$ cat src/rtl/hazard_ctrl_pkg.sv
// Purpose : shared pipeline constants for the hazard controller (FSM encoding, NOP word).
// Latency : n/a (package only).
// Backpr. : n/a (package only).
package hazard_ctrl_pkg;

  localparam int unsigned REG_ADDR_W = 5;

  // FSM encoding; kept as plain 2-bit constants so older tools and netlists
  // that grep for the raw state values keep working.
  localparam logic [1:0] ST_RUN         = 2'd0;  // normal flow
  localparam logic [1:0] ST_IMISS       = 2'd1;  // fetch outstanding
  localparam logic [1:0] ST_IMISS_REDIR = 2'd2;  // outstanding fetch is wrong-path

  // addi x0, x0, 0 -- the canonical NOP loaded into IF/ID on a flush.
  localparam logic [31:0] NOP_INSN = 32'h0000_0013;

endpackage

$ cat src/rtl/hazard_ctrl_load_use_detect.sv
// Purpose : flags a load in EX whose destination feeds a source of the instruction in ID.
// Latency : pure combinational, zero cycles.
// Backpr. : none; consumed by the hazard FSM in the same cycle.
//
// Ports: ID_rs1_i/ID_rs2_i  source fields of the ID instruction
//        EX_rd_i            destination of the EX instruction
//        EX_MemRead_i       EX instruction is a load
//        lu_o               load-use hazard present
module load_use_detect
  import hazard_ctrl_pkg::*;
(
  input  logic [REG_ADDR_W-1:0] ID_rs1_i,
  input  logic [REG_ADDR_W-1:0] ID_rs2_i,
  input  logic [REG_ADDR_W-1:0] EX_rd_i,
  input  logic                  EX_MemRead_i,
  output logic                  lu_o
);

  // x0 is hard-wired zero, so a load targeting it never creates a dependency.
  assign lu_o = EX_MemRead_i && (EX_rd_i != '0) &&
                ((EX_rd_i == ID_rs1_i) || (EX_rd_i == ID_rs2_i));

endmodule

$ cat src/rtl/hazard_ctrl.sv
// Purpose : pipeline hazard controller -- load-use stall, branch flush, I-miss handling, stall counter.
// Latency : outputs combinational from state + current inputs (zero cycles); state/counter update on posedge.
// Backpr. : stalls PC (PC_Write=0) on load-use and while a fetch is outstanding; counter saturates.
//
// Ports: clk, reset (sync, active-low)
//        ID_rs1/ID_rs2/EX_rd/EX_MemRead  operand/load info for hazard detection
//        branch_taken, imem_valid        redirect and fetch-ready events
//        PC_Write, IF_ID_Write, IF_ID_Flush, ID_EX_Bubble  pipeline controls
//        stall_cycles                    saturating count of cycles with PC_Write=0
module hazard_ctrl
  import hazard_ctrl_pkg::*;
#(
  parameter int unsigned STALL_CNT_W = 16
) (
  input  logic                   clk,
  input  logic                   reset,
  input  logic [REG_ADDR_W-1:0]  ID_rs1,
  input  logic [REG_ADDR_W-1:0]  ID_rs2,
  input  logic [REG_ADDR_W-1:0]  EX_rd,
  input  logic                   EX_MemRead,
  input  logic                   branch_taken,
  input  logic                   imem_valid,
  output logic                   PC_Write,
  output logic                   IF_ID_Write,
  output logic                   IF_ID_Flush,
  output logic                   ID_EX_Bubble,
  output logic [STALL_CNT_W-1:0] stall_cycles
);

  logic [1:0]             state_q, state_d, state_eff;
  logic [STALL_CNT_W-1:0] stall_cnt_q, stall_cnt_d;
  logic                   lu;

  load_use_detect u_lu (
    .ID_rs1_i     (ID_rs1),
    .ID_rs2_i     (ID_rs2),
    .EX_rd_i      (EX_rd),
    .EX_MemRead_i (EX_MemRead),
    .lu_o         (lu)
  );

  // While reset is asserted the outputs follow the RUN rules even if the
  // register still holds a miss state; the next edge clears it anyway.
  assign state_eff = reset ? state_q : ST_RUN;

  always_comb begin
    PC_Write     = 1'b1;
    IF_ID_Write  = 1'b1;
    IF_ID_Flush  = 1'b0;
    ID_EX_Bubble = 1'b0;
    state_d      = ST_RUN;

    if (state_eff == ST_IMISS_REDIR) begin
      // The word in flight is wrong-path: keep flushing it and hold the PC
      // unless a new redirect arrives. A load-use hold on IF/ID wins over the
      // flush, since flushing a register that is not loaded is meaningless.
      PC_Write     = branch_taken;
      IF_ID_Write  = !lu;
      IF_ID_Flush  = !lu;
      ID_EX_Bubble = branch_taken || lu;
      state_d      = imem_valid ? ST_RUN : ST_IMISS_REDIR;
    end else begin
      // RUN and IMISS share output rules.
      if (branch_taken) begin
        IF_ID_Flush  = 1'b1;
        ID_EX_Bubble = 1'b1;
      end else if (lu) begin
        PC_Write     = 1'b0;
        IF_ID_Write  = 1'b0;
        ID_EX_Bubble = 1'b1;
      end else if (!imem_valid) begin
        PC_Write     = 1'b0;
        IF_ID_Flush  = 1'b1;
      end

      if (state_eff == ST_IMISS) begin
        // A redirect during an outstanding fetch makes that fetch wrong-path.
        if (imem_valid)        state_d = ST_RUN;
        else if (branch_taken) state_d = ST_IMISS_REDIR;
        else                   state_d = ST_IMISS;
      end else if (!branch_taken && !lu && !imem_valid) begin
        state_d = ST_IMISS;
      end
    end
  end

  always_comb begin
    stall_cnt_d = stall_cnt_q;
    if (!PC_Write && (stall_cnt_q != '1)) begin
      stall_cnt_d = stall_cnt_q + STALL_CNT_W'(1);
    end
  end

  always_ff @(posedge clk) begin
    if (!reset) begin
      state_q     <= ST_RUN;
      stall_cnt_q <= '0;
    end else begin
      state_q     <= state_d;
      stall_cnt_q <= stall_cnt_d;
    end
  end

  assign stall_cycles = stall_cnt_q;

endmodule

$ cat config.mk
export PLATFORM = asap7
export DESIGN_NAME = hazard_ctrl
export DESIGN_NICKNAME = d
export VERILOG_FILES = /design/src/rtl/hazard_ctrl_pkg.sv /design/src/rtl/hazard_ctrl_load_use_detect.sv /design/src/rtl/hazard_ctrl.sv
export SDC_FILE = /design/constraint.sdc
export NUM_CORES = 1
export LEC_CHECK = 0
export BUFFER_PORTS_ARGS = -buffer_cell BUFx4_ASAP7_75t_R
export CORE_MARGIN = 1
export CORE_UTILIZATION = 51
export CORNER = TC
export DETAILED_ROUTE_END_ITERATION = 8
export PLACE_DENSITY = 0.89
export SYNTH_ARGS = -nofsm -noshare
export SYNTH_HDL_FRONTEND = slang
export SYNTH_SLANG_ARGS = --single-unit
$ cat constraint.sdc
# times in ps, capacitances in fF
create_clock -name clk -period 440 [get_ports clk]
set_clock_uncertainty 5 [all_clocks]
set_input_delay 22 -clock clk [delete_from_list [all_inputs] [get_ports clk]]
set_output_delay 22 -clock clk [all_outputs]
set_load 1 [all_outputs]
==> flow_summary.json, run 1 <==
{
  "p_leak_nw": 20.7,
  "total_power_uw": 94.5,
  "wl_m4_um": 33,
  "synth_top_area_share": 0.323,
  "min_from": "reset",
  "portBuffers": 39,
  "grt_max_degree": 18,
  "synth_area_um2": 16.3,
  "wl_m3_um": 158,
  "cts_root_buf": "BUFx2",
  "power.density_nw_per_um2": 4440,
  "ys_ff_latch": 18,
  "ios": 40,
  "synth_most_common_cell": "INVx1",
  "max_freq_ghz": 2.80,
  "crit_start": "stall_cycles[3]",
  "ctsHoldBuffers": 1,
  "drc_errors": 0,
  "cts_buffers": 3,
  "via_per_inst": 5.96,
  "cts_setup_buffers": 0,
  "synth_cells": 128,
  "clk_pin_slew_ps": 32,
  "syn_nets": 148,
  "grt_pass1_wl_um": 548,
  "cts_tree": "done",
  "grt-ovfl-total": 0,
  "tns_ps": 0,
  "netlist.top_cell.by_area": "DFFHQNx1",
  "vias": 1240,
  "dieHeight_um": 7.65,
  "drive_above_1_share": 0.458,
  "cts.sinks": 18,
  "nets": 189,
  "drt.antenna.violating_nets": 0,
  "first_global_vias": 1260,
  "first_pass_iters": 3,
  "htreeDepth": 1,
  "yosys_warnings": 1,
  "dp_hpwl_um": 266,
  "timing.rr.start": "stall_cycles[3]",
  "antenna_cells": 0,
  "initial_core_util": 0.537,
  "cts_resized": 0,
  "hold_viol_final": 0,
  "clock_latency_ps": 46,
  "rsz0062_at_grt": "false",
  "final-max-slew-violation-count": 0,
  "clockBufferDepth": 2,
  "fin_crit_ps": 357,
  "synth_area_leaders": "DFFHQNx1 (32%), XOR2x2 (9.9%), OA211x2 (7.2%)",
  "ys.flop_type": "DFFHQNx1",
  "grt_use_total": 0.0718,
  "holdCritPathClass": "input pin to flip-flop",
  "routed_wl_um": 319,
  "crit_type": "flip-flop to flip-flop",
  "cp-end-kind": "flip-flop",
  "detail_route.wl_per_cell_um": 1.53,
  "yosysSeqAreaShare": 0.323,
  "tightest_slew_ps": 98.1,
  "netlist_top_cells_count": "INVx1 (21), DFFHQNx1 (18), OA211x2 (10), XOR2x2 (10)",
  "crit_arrival_ps": 399,
  "finalCritPeriodShare": 0.812,
  "slew_headroom": 0.693,
  "synth_cell_types": 27,
  "fp.dieW_um": 7.65,
  "critPathLaunchType": "flip-flop",
  "design.core.area_um2": 30.3,
  "dieArea_um2": 58.5,
  "critical_path.max_fanout": 15,
  "irDropWorstVdd_mv": 3.11,
  "maxCapViolCount": 0,
  "m2_length_um": 109,
  "avgSynthCellArea_um2": 0.127,
  "status": "complete, no violations",
  "num_rows": 20,
  "finalSetupViolCount": 0,
  "gp_congestion": 0.504,
  "drt_iter0_drc": 51,
  "area_growth_pct": 30.7,
  "critPathRequiredTime_ps": 482,
  "async_flop_share": 0
}
==> per-layer routing <==
| layer | up-vias | share of wire | track usage |
|---|---|---|---|
| M1 | 525 | - | - |
| M2 | 622 | 0.34 | 0.133 |
| M3 | 73 | 0.50 | 0.147 |
| M4 | 20 | 0.10 | 0.0339 |
| M5 | 0 | 0.056 | 0.0390 |
| M6 | 0 | 0 | 0 |
| M7 | - | 0 | 0 |
==> critical path, stage by stage (launching register included) <==
cell and delay, ps:
DFFHQNx1 69, OR5x1 72, OR5x1 61, NOR2x1 18
AO221x1 40, BUFx3 39, OAI21x1 13, OA211x2 37
==> path summary, 6_finish.rpt <==
kind	endpoint	slack, ps	cells past startpoint
setup reg to reg	stall_cycles[2]	83	7
hold reg to reg	stall_cycles[15]	48	1
hold / removal	stall_cycles[9]	3	2
setup / recovery	stall_cycles[2]	83	7
==> flip-flops by register name, indices dropped and copies added, names as in the netlist <==
register and count:
state_q 2, stall_cycles 16
==> report_power, final <==
group / switching (mW) / leakage (nW) / internal, mW
Sequential: 0.000655 / 3.95 / 0.0488
Combinational: 0.00705 / 16.4 / 0.0114
Clock: 0.0154 / 0.341 / 0.0112
==> kinds of logic after synthesis <==
| group | count (synthesis) | synth area share |
|---|---|---|
| AO/OA/AOI/OAI | 34 | 0.249 |
| adder cells (fa/ha/maj) | 1 | 0.00806 |
| buffers and inverters | 26 | 0.0959 |
| AND/OR/NAND/NOR | 38 | 0.216 |
| flip-flops | 18 | 0.323 |
| XOR/XNOR | 11 | 0.108 |
==> final cells by class <==
cell class | instances | area, um2
Clock buffer | 4 | 0.335
Fill cell | 151 | 9.05
Inverter | 21 | 0.919
Multi-Input combinational cell | 84 | 9.46
Sequential cell | 18 | 5.25
Tap cell | 40 | 1.17
Timing Repair Buffer | 41 | 4.14
==> cells in the final DEF (no fill, tap or decap), types with 4 or more instances in the layout <==
| cell type | count |
|---|---|
| NAND2x1 | 4 |
| OR5x1 | 5 |
| AND3x1 | 6 |
| NOR2x1 | 4 |
| DFFHQNx1 | 18 |
| BUFx4 | 39 |
| OAI21x1 | 7 |
| XOR2x2 | 10 |
| OR2x2 | 5 |
| BUFx2 | 4 |
| OR3x1 | 9 |
| AO21x1 | 9 |
| INVx1 | 21 |
| OA211x2 | 10 |
==> per-stage QoR <==
step	worst slack [ps]	area [um2]	instances	hold slack [ps]	util
2_1_floorplan	108	16.3	128	25.2	-
5_1_grt	73.5	21.3	208	0.939	0.701
6_report	82.9	21.3	208	3.12	0.701
3_3_place_gp	92.5	20.9	203	49.0	0.688
4_1_cts	85.4	21.3	208	1.83	0.701
3_5_place_dp	87.9	20.9	203	49.3	0.688
No activity file was read; power rests on OpenSTA's default activity.
==> run 2, diff against run 1 <==
- ABC_AREA: not set -> 1
- CORE_UTILIZATION: 51 -> 55
- PLACE_DENSITY: 0.89 -> 0.91
- clock period: 440 -> 356 ps (I/O delays scaled with it)
==> run 2 against run 1 <==
Synthesized area up 42%. Total power rose by 32%. Sequential power grew 23%. Register-to-register slack worse by 54 ps. Largest cell class unchanged. Global-route usage hardly changed.
==> flow_summary.json, run 2 <==
{
  "critPathMaxStageDelay_ps": 78,
  "cts_resized": 0,
  "critPathRequiredTime_ps": 383,
  "first_global_vias": 1540,
  "grt_max_degree": 18,
  "yosysSeqAreaShare": 0.228,
  "yosys_warnings": 1,
  "setup_slack_ps": 29.2,
  "dieArea_um2": 71.8,
  "final-seq-area_um2": 5.25,
  "async_flop_share": 0,
  "power.density_nw_per_um2": 4350,
  "slew_headroom": 0.755,
  "fin_cells": 263,
  "drt.antenna.violating_nets": 0,
  "synth_comb_area_leader": "simple AND/OR/NAND/NOR gates",
  "largest_reg_flops": 16,
  "synth_cell_types": 28,
  "max_freq_ghz": 3.06,
  "tightest_slew_ps": 78.3,
  "cts_tree": "done",
  "area_growth_pct": 24.0,
  "first_pass_iters": 3,
  "fillerInstances": 201,
  "finalCritPeriodShare": 0.918,
  "holdCritPathClass": "input pin to flip-flop",
  "num_rows": 23,
  "final_common_cell": "BUFx4",
  "fp.dieW_um": 8.47,
  "ys_ff_latch": 18,
  "multiInputGateArea_um2": 15.4,
  "fin_area_um2": 28.6,
  "grt_use_total": 0.0713,
  "ys.flop_type": "DFFHQNx1",
  "drc_errors": 0,
  "routed_wl_um": 378,
  "clockBufferDepth": 2,
  "crit_arrival_ps": 353,
  "grt-ovfl-total": 0,
  "cts_root_buf": "BUFx2",
  "ios": 40,
  "synth-xor-area-share": 0.153,
  "detail_route.wl_per_cell_um": 1.44,
  "design.core.area_um2": 39.9,
  "clk_pin_slew_ps": 35,
  "gp_congestion": 0.519,
  "synth_top_area_share": 0.228,
  "fin_crit_ps": 327,
  "critPathLaunchType": "flip-flop",
  "hold_viol_final": 0,
  "htreeDepth": 1,
  "syn_nets": 193,
  "dp_hpwl_um": 319,
  "hold_ws_ps": 9.38,
  "antenna_cells": 0,
  "synth_area_leaders": "DFFHQNx1 (23%), NAND3x1 (13%), XOR2x2 (10%)",
  "status": "complete, no violations",
  "cp_top_family": "simple AND/OR/NAND/NOR gates",
  "nets": 238,
  "cts.sinks": 18,
  "final-max-slew-violation-count": 0,
  "vias": 1573,
  "avgSynthCellArea_um2": 0.133,
  "dp_slack_ps": 34.5,
  "path_depth": 10,
  "total_power_uw": 124,
  "reg2regPathDepth": 10,
  "dieHeight_um": 8.47,
  "portBuffers": 39,
  "critPathSlowestCell": "DFFHQNx1",
  "synth_compound_gate_area_share": 0.209,
  "crit_type": "flip-flop to flip-flop",
  "synthAdderAreaFrac": 0,
  "rsz0062_at_grt": "false",
  "cp.buffers_inverters": 1,
  "synth_area_um2": 23.1,
  "netlist_top_cells_count": "AOI21x1 (20), INVx1 (20), DFFHQNx1 (18), NAND3x1 (18), OAI21x1 (18)",
  "clock_latency_ps": 47,
  "synthSimpleGateAreaFrac": 0.307,
  "via_per_inst": 5.98,
  "finalCoreUtilization": 0.716,
  "grt_pass1_wl_um": 650,
  "finalSetupViolCount": 0,
  "netlist.top_cell.by_area": "DFFHQNx1",
  "maxCapViolCount": 0,
  "holdPathStages": 4,
  "cts_buffers": 3,
  "cp-end-kind": "flip-flop",
  "p_leak_nw": 27.6,
  "cp_cell_sequence": "NOR2x2 > NAND2x2 > NOR2x2 > AND2x4 > NAND2x2 > NOR2x2 > NAND2x2 > BUFx6f > NAND3x1 > AOI21x1",
  "synth_cells": 173,
  "drive_above_1_share": 0.424,
  "drt_iter0_drc": 31,
  "tns_ps": 0,
  "irDropWorstVdd_mv": 1.65,
  "critical_path.max_fanout": 11,
  "layout_common_cells": "BUFx4 (39), INVx1 (20), AOI21x1 (20)",
  "initial_core_util": 0.578,
  "dp.cells": 257,
  "post_dp_cell_area_um2": 28.1
}
-- run 2: worst min-delay path, delay by kind of cell --
family	cells	cell delay, ps
buffers and inverters	2	37
AO/OA/AOI/OAI	1	7
AND/OR/NAND/NOR	1	15
-- run 2: worst paths after layout --
kind	start	to	slack, ps
setup / recovery	stall_cycles[0]	stall_cycles[10]	29
setup reg to reg	stall_cycles[0]	stall_cycles[10]	29
hold reg to reg	stall_cycles[15]	stall_cycles[15]	63
hold / removal	branch_taken	state_q[0]	9
-- run 2: layer usage --
layer / GRT usage / vias up / wire (um)
M1: - / 645 / -
M2: 0.150 / 833 / 132
M3: 0.132 / 75 / 177
M4: 0.0447 / 20 / 47
M5: 0.0244 / 0 / 21
M6: 0 / 0 / 0
M7: 0 / - / 0
-- run 2: timing repair --
item / 4_1_cts / 5_1_grt
setup buffers: 0 / 0
hold buffers: 2 / 0
endpoints found under the hold margin: 2 / 0
setup endpoints to repair: 0 / 0
-- run 2: power by group --
part / switching, mW / internal (mW)
combinational: 0.0148 / 0.0153
clock: 0.0196 / 0.0138
sequential: 0.000807 / 0.0601
-- run 2: area by class of cell --
cell class                      count  share of cell area
Timing Repair Buffer               46               0.164
Clock buffer                        4              0.0117
Inverter                           26              0.0541
Multi-Input combinational cell    123               0.540
Sequential cell                    18               0.184
Tap cell                           46              0.0469
-- run 2: kinds of logic after synthesis --
logic type,Yosys count
and+or+nand+nor,59
AOI/OAI and AO/OA,42
buffers and inverters,32
xor gates and xnor gates,22
DFF,18
==> run 3, diff against run 2 <==
- MAX_ROUTING_LAYER: not set -> M5
- SLEW_MARGIN: not set -> 20
==> run 3 against run 2 <==
Cell area is the same. Clock-buffer cell count stayed put. Clock power hardly changed. Setup slack improved by 2.5 ps. Critical path type unchanged. Largest cell class unchanged. Largest power group unchanged. Highest routed layer unchanged.
==> flow_summary.json, run 3 (same netlist as run 2, synthesis figures left out) <==
{
  "status": "complete, no violations",
  "portBuffers": 39,
  "hold_viol_final": 0,
  "fp.dieW_um": 8.47,
  "cts.sinks": 18,
  "grt_max_degree": 18,
  "clockBufferDepth": 2,
  "vias": 1553,
  "final_common_cell": "BUFx4",
  "irDropWorstVdd_mv": 2.39,
  "tightest_slew_ps": 80.2,
  "drt_iter0_drc": 27,
  "clk_pin_slew_ps": 35,
  "num_rows": 23,
  "grt_pass1_wl_um": 650,
  "clock_latency_ps": 47,
  "drive_above_1_share": 0.424,
  "max_freq_ghz": 3.08,
  "gp_congestion": 0.582,
  "cts_buffers": 3,
  "grt-ovfl-total": 0,
  "grt_use_total": 0.0936,
  "drc_errors": 0,
  "ctsHoldBuffers": 2,
  "fin_crit_ps": 324,
  "layout_common_cells": "BUFx4 (39), INVx1 (20), AOI21x1 (20)",
  "m3_usage": 0.138,
  "antenna_cells": 0,
  "dp_hpwl_um": 324,
  "use_m4": 0.0292,
  "largest_reg_flops": 16,
  "cts_resized": 0,
  "dieArea_um2": 71.8,
  "tns_ps": 0,
  "grt_util_m2": 0.161,
  "first_pass_iters": 2,
  "final-max-slew-violation-count": 0,
  "finalCritPeriodShare": 0.911,
  "critical_path.max_fanout": 11,
  "ios": 40,
  "crit_type": "flip-flop to flip-flop",
  "area_growth_pct": 24.0,
  "cts_tree": "done",
  "initial_core_util": 0.578,
  "fillerInstances": 190,
  "dp_slack_ps": 33.5,
  "slew_headroom": 0.749,
  "cts_root_buf": "BUFx2",
  "design.core.area_um2": 39.9,
  "crit_arrival_ps": 352,
  "p_leak_nw": 27.6,
  "busiest_layer": "M2",
  "via_per_inst": 5.90,
  "nets": 238,
  "cp-end-kind": "flip-flop",
  "drt.antenna.violating_nets": 0,
  "routed_wl_um": 387,
  "detail_route.wl_per_cell_um": 1.47,
  "power.density_nw_per_um2": 4350,
  "rsz0062_at_grt": "false",
  "finalSetupViolCount": 0,
  "first_global_vias": 1546,
  "maxCapViolCount": 0,
  "dieHeight_um": 8.47,
  "critPathRequiredTime_ps": 384,
  "holdCritPathClass": "input pin to flip-flop",
  "cts_setup_buffers": 0,
  "htreeDepth": 1,
  "critPathLaunchType": "flip-flop",
  "setup_slack_ps": 31.7
}
[run 3: cell counts in the layout (fill, tap and decap cells not counted)]
Identical to the previous run, type by type.
[run 3: area by class of cell]
cell class	count	area, um2	share of cell area
flip-flops and latches	18	5.25	0.184
well taps	46	1.34	0.0469
multi-input cells	123	15.4	0.540
clock buffers	4	0.335	0.0117
inverters	26	1.55	0.0541
repair buffers	46	4.68	0.164
[run 3: worst max-delay path: stages, from the launching register on]
cell and delay (ps):
DFFHQNx1 77, NOR2x2 25, NAND2x2 24, NOR2x2 22, AND2x4 26, NAND2x2 15, NOR2x2 16, NAND2x2 31
BUFx6f 36, NAND3x1 15, AOI21x1 15
[run 3: per-layer routing]
layer	wire [um]	vias to the layer above
M5	20	0
M1	-	645
M3	179	75
M4	34	20
M2	153	813
M7	0	-
M6	0	0
[run 3: stage by stage]
step / instances / instance area (um2) / total power, mW / hold WS [ps] / utilization
6_report: 263 / 28.6 / 0.124 / 6.09 / 0.716
5_1_grt: 263 / 28.6 / 0.128 / 5.89 / 0.716
4_1_cts: 263 / 28.6 / 0.125 / 7.26 / 0.716
3_5_place_dp: 257 / 28.1 / 0.0935 / 47.3 / 0.704
3_3_place_gp: 257 / 28.1 / 0.0932 / 47.1 / 0.704
2_1_floorplan: 173 / 23.1 / 0.0835 / 22.9 / -
[run 3: worst paths after layout]
check | from | depth (start not counted) | slack [ps] | end
worst min-delay path | branch_taken | 4 | 6 | state_q[0]
worst min register to register | stall_cycles[7] | 3 | 65 | stall_cycles[7]
worst max register to register | stall_cycles[0] | 10 | 32 | stall_cycles[10]
worst max-delay path | stall_cycles[0] | 10 | 32 | stall_cycles[10]
[run 3: power breakdown]
group	leakage [nW]	internal (mW)	switching (mW)
Combinational	23.3	0.0153	0.0147
Sequential	3.95	0.0601	0.000815
Clock	0.341	0.0138	0.0197
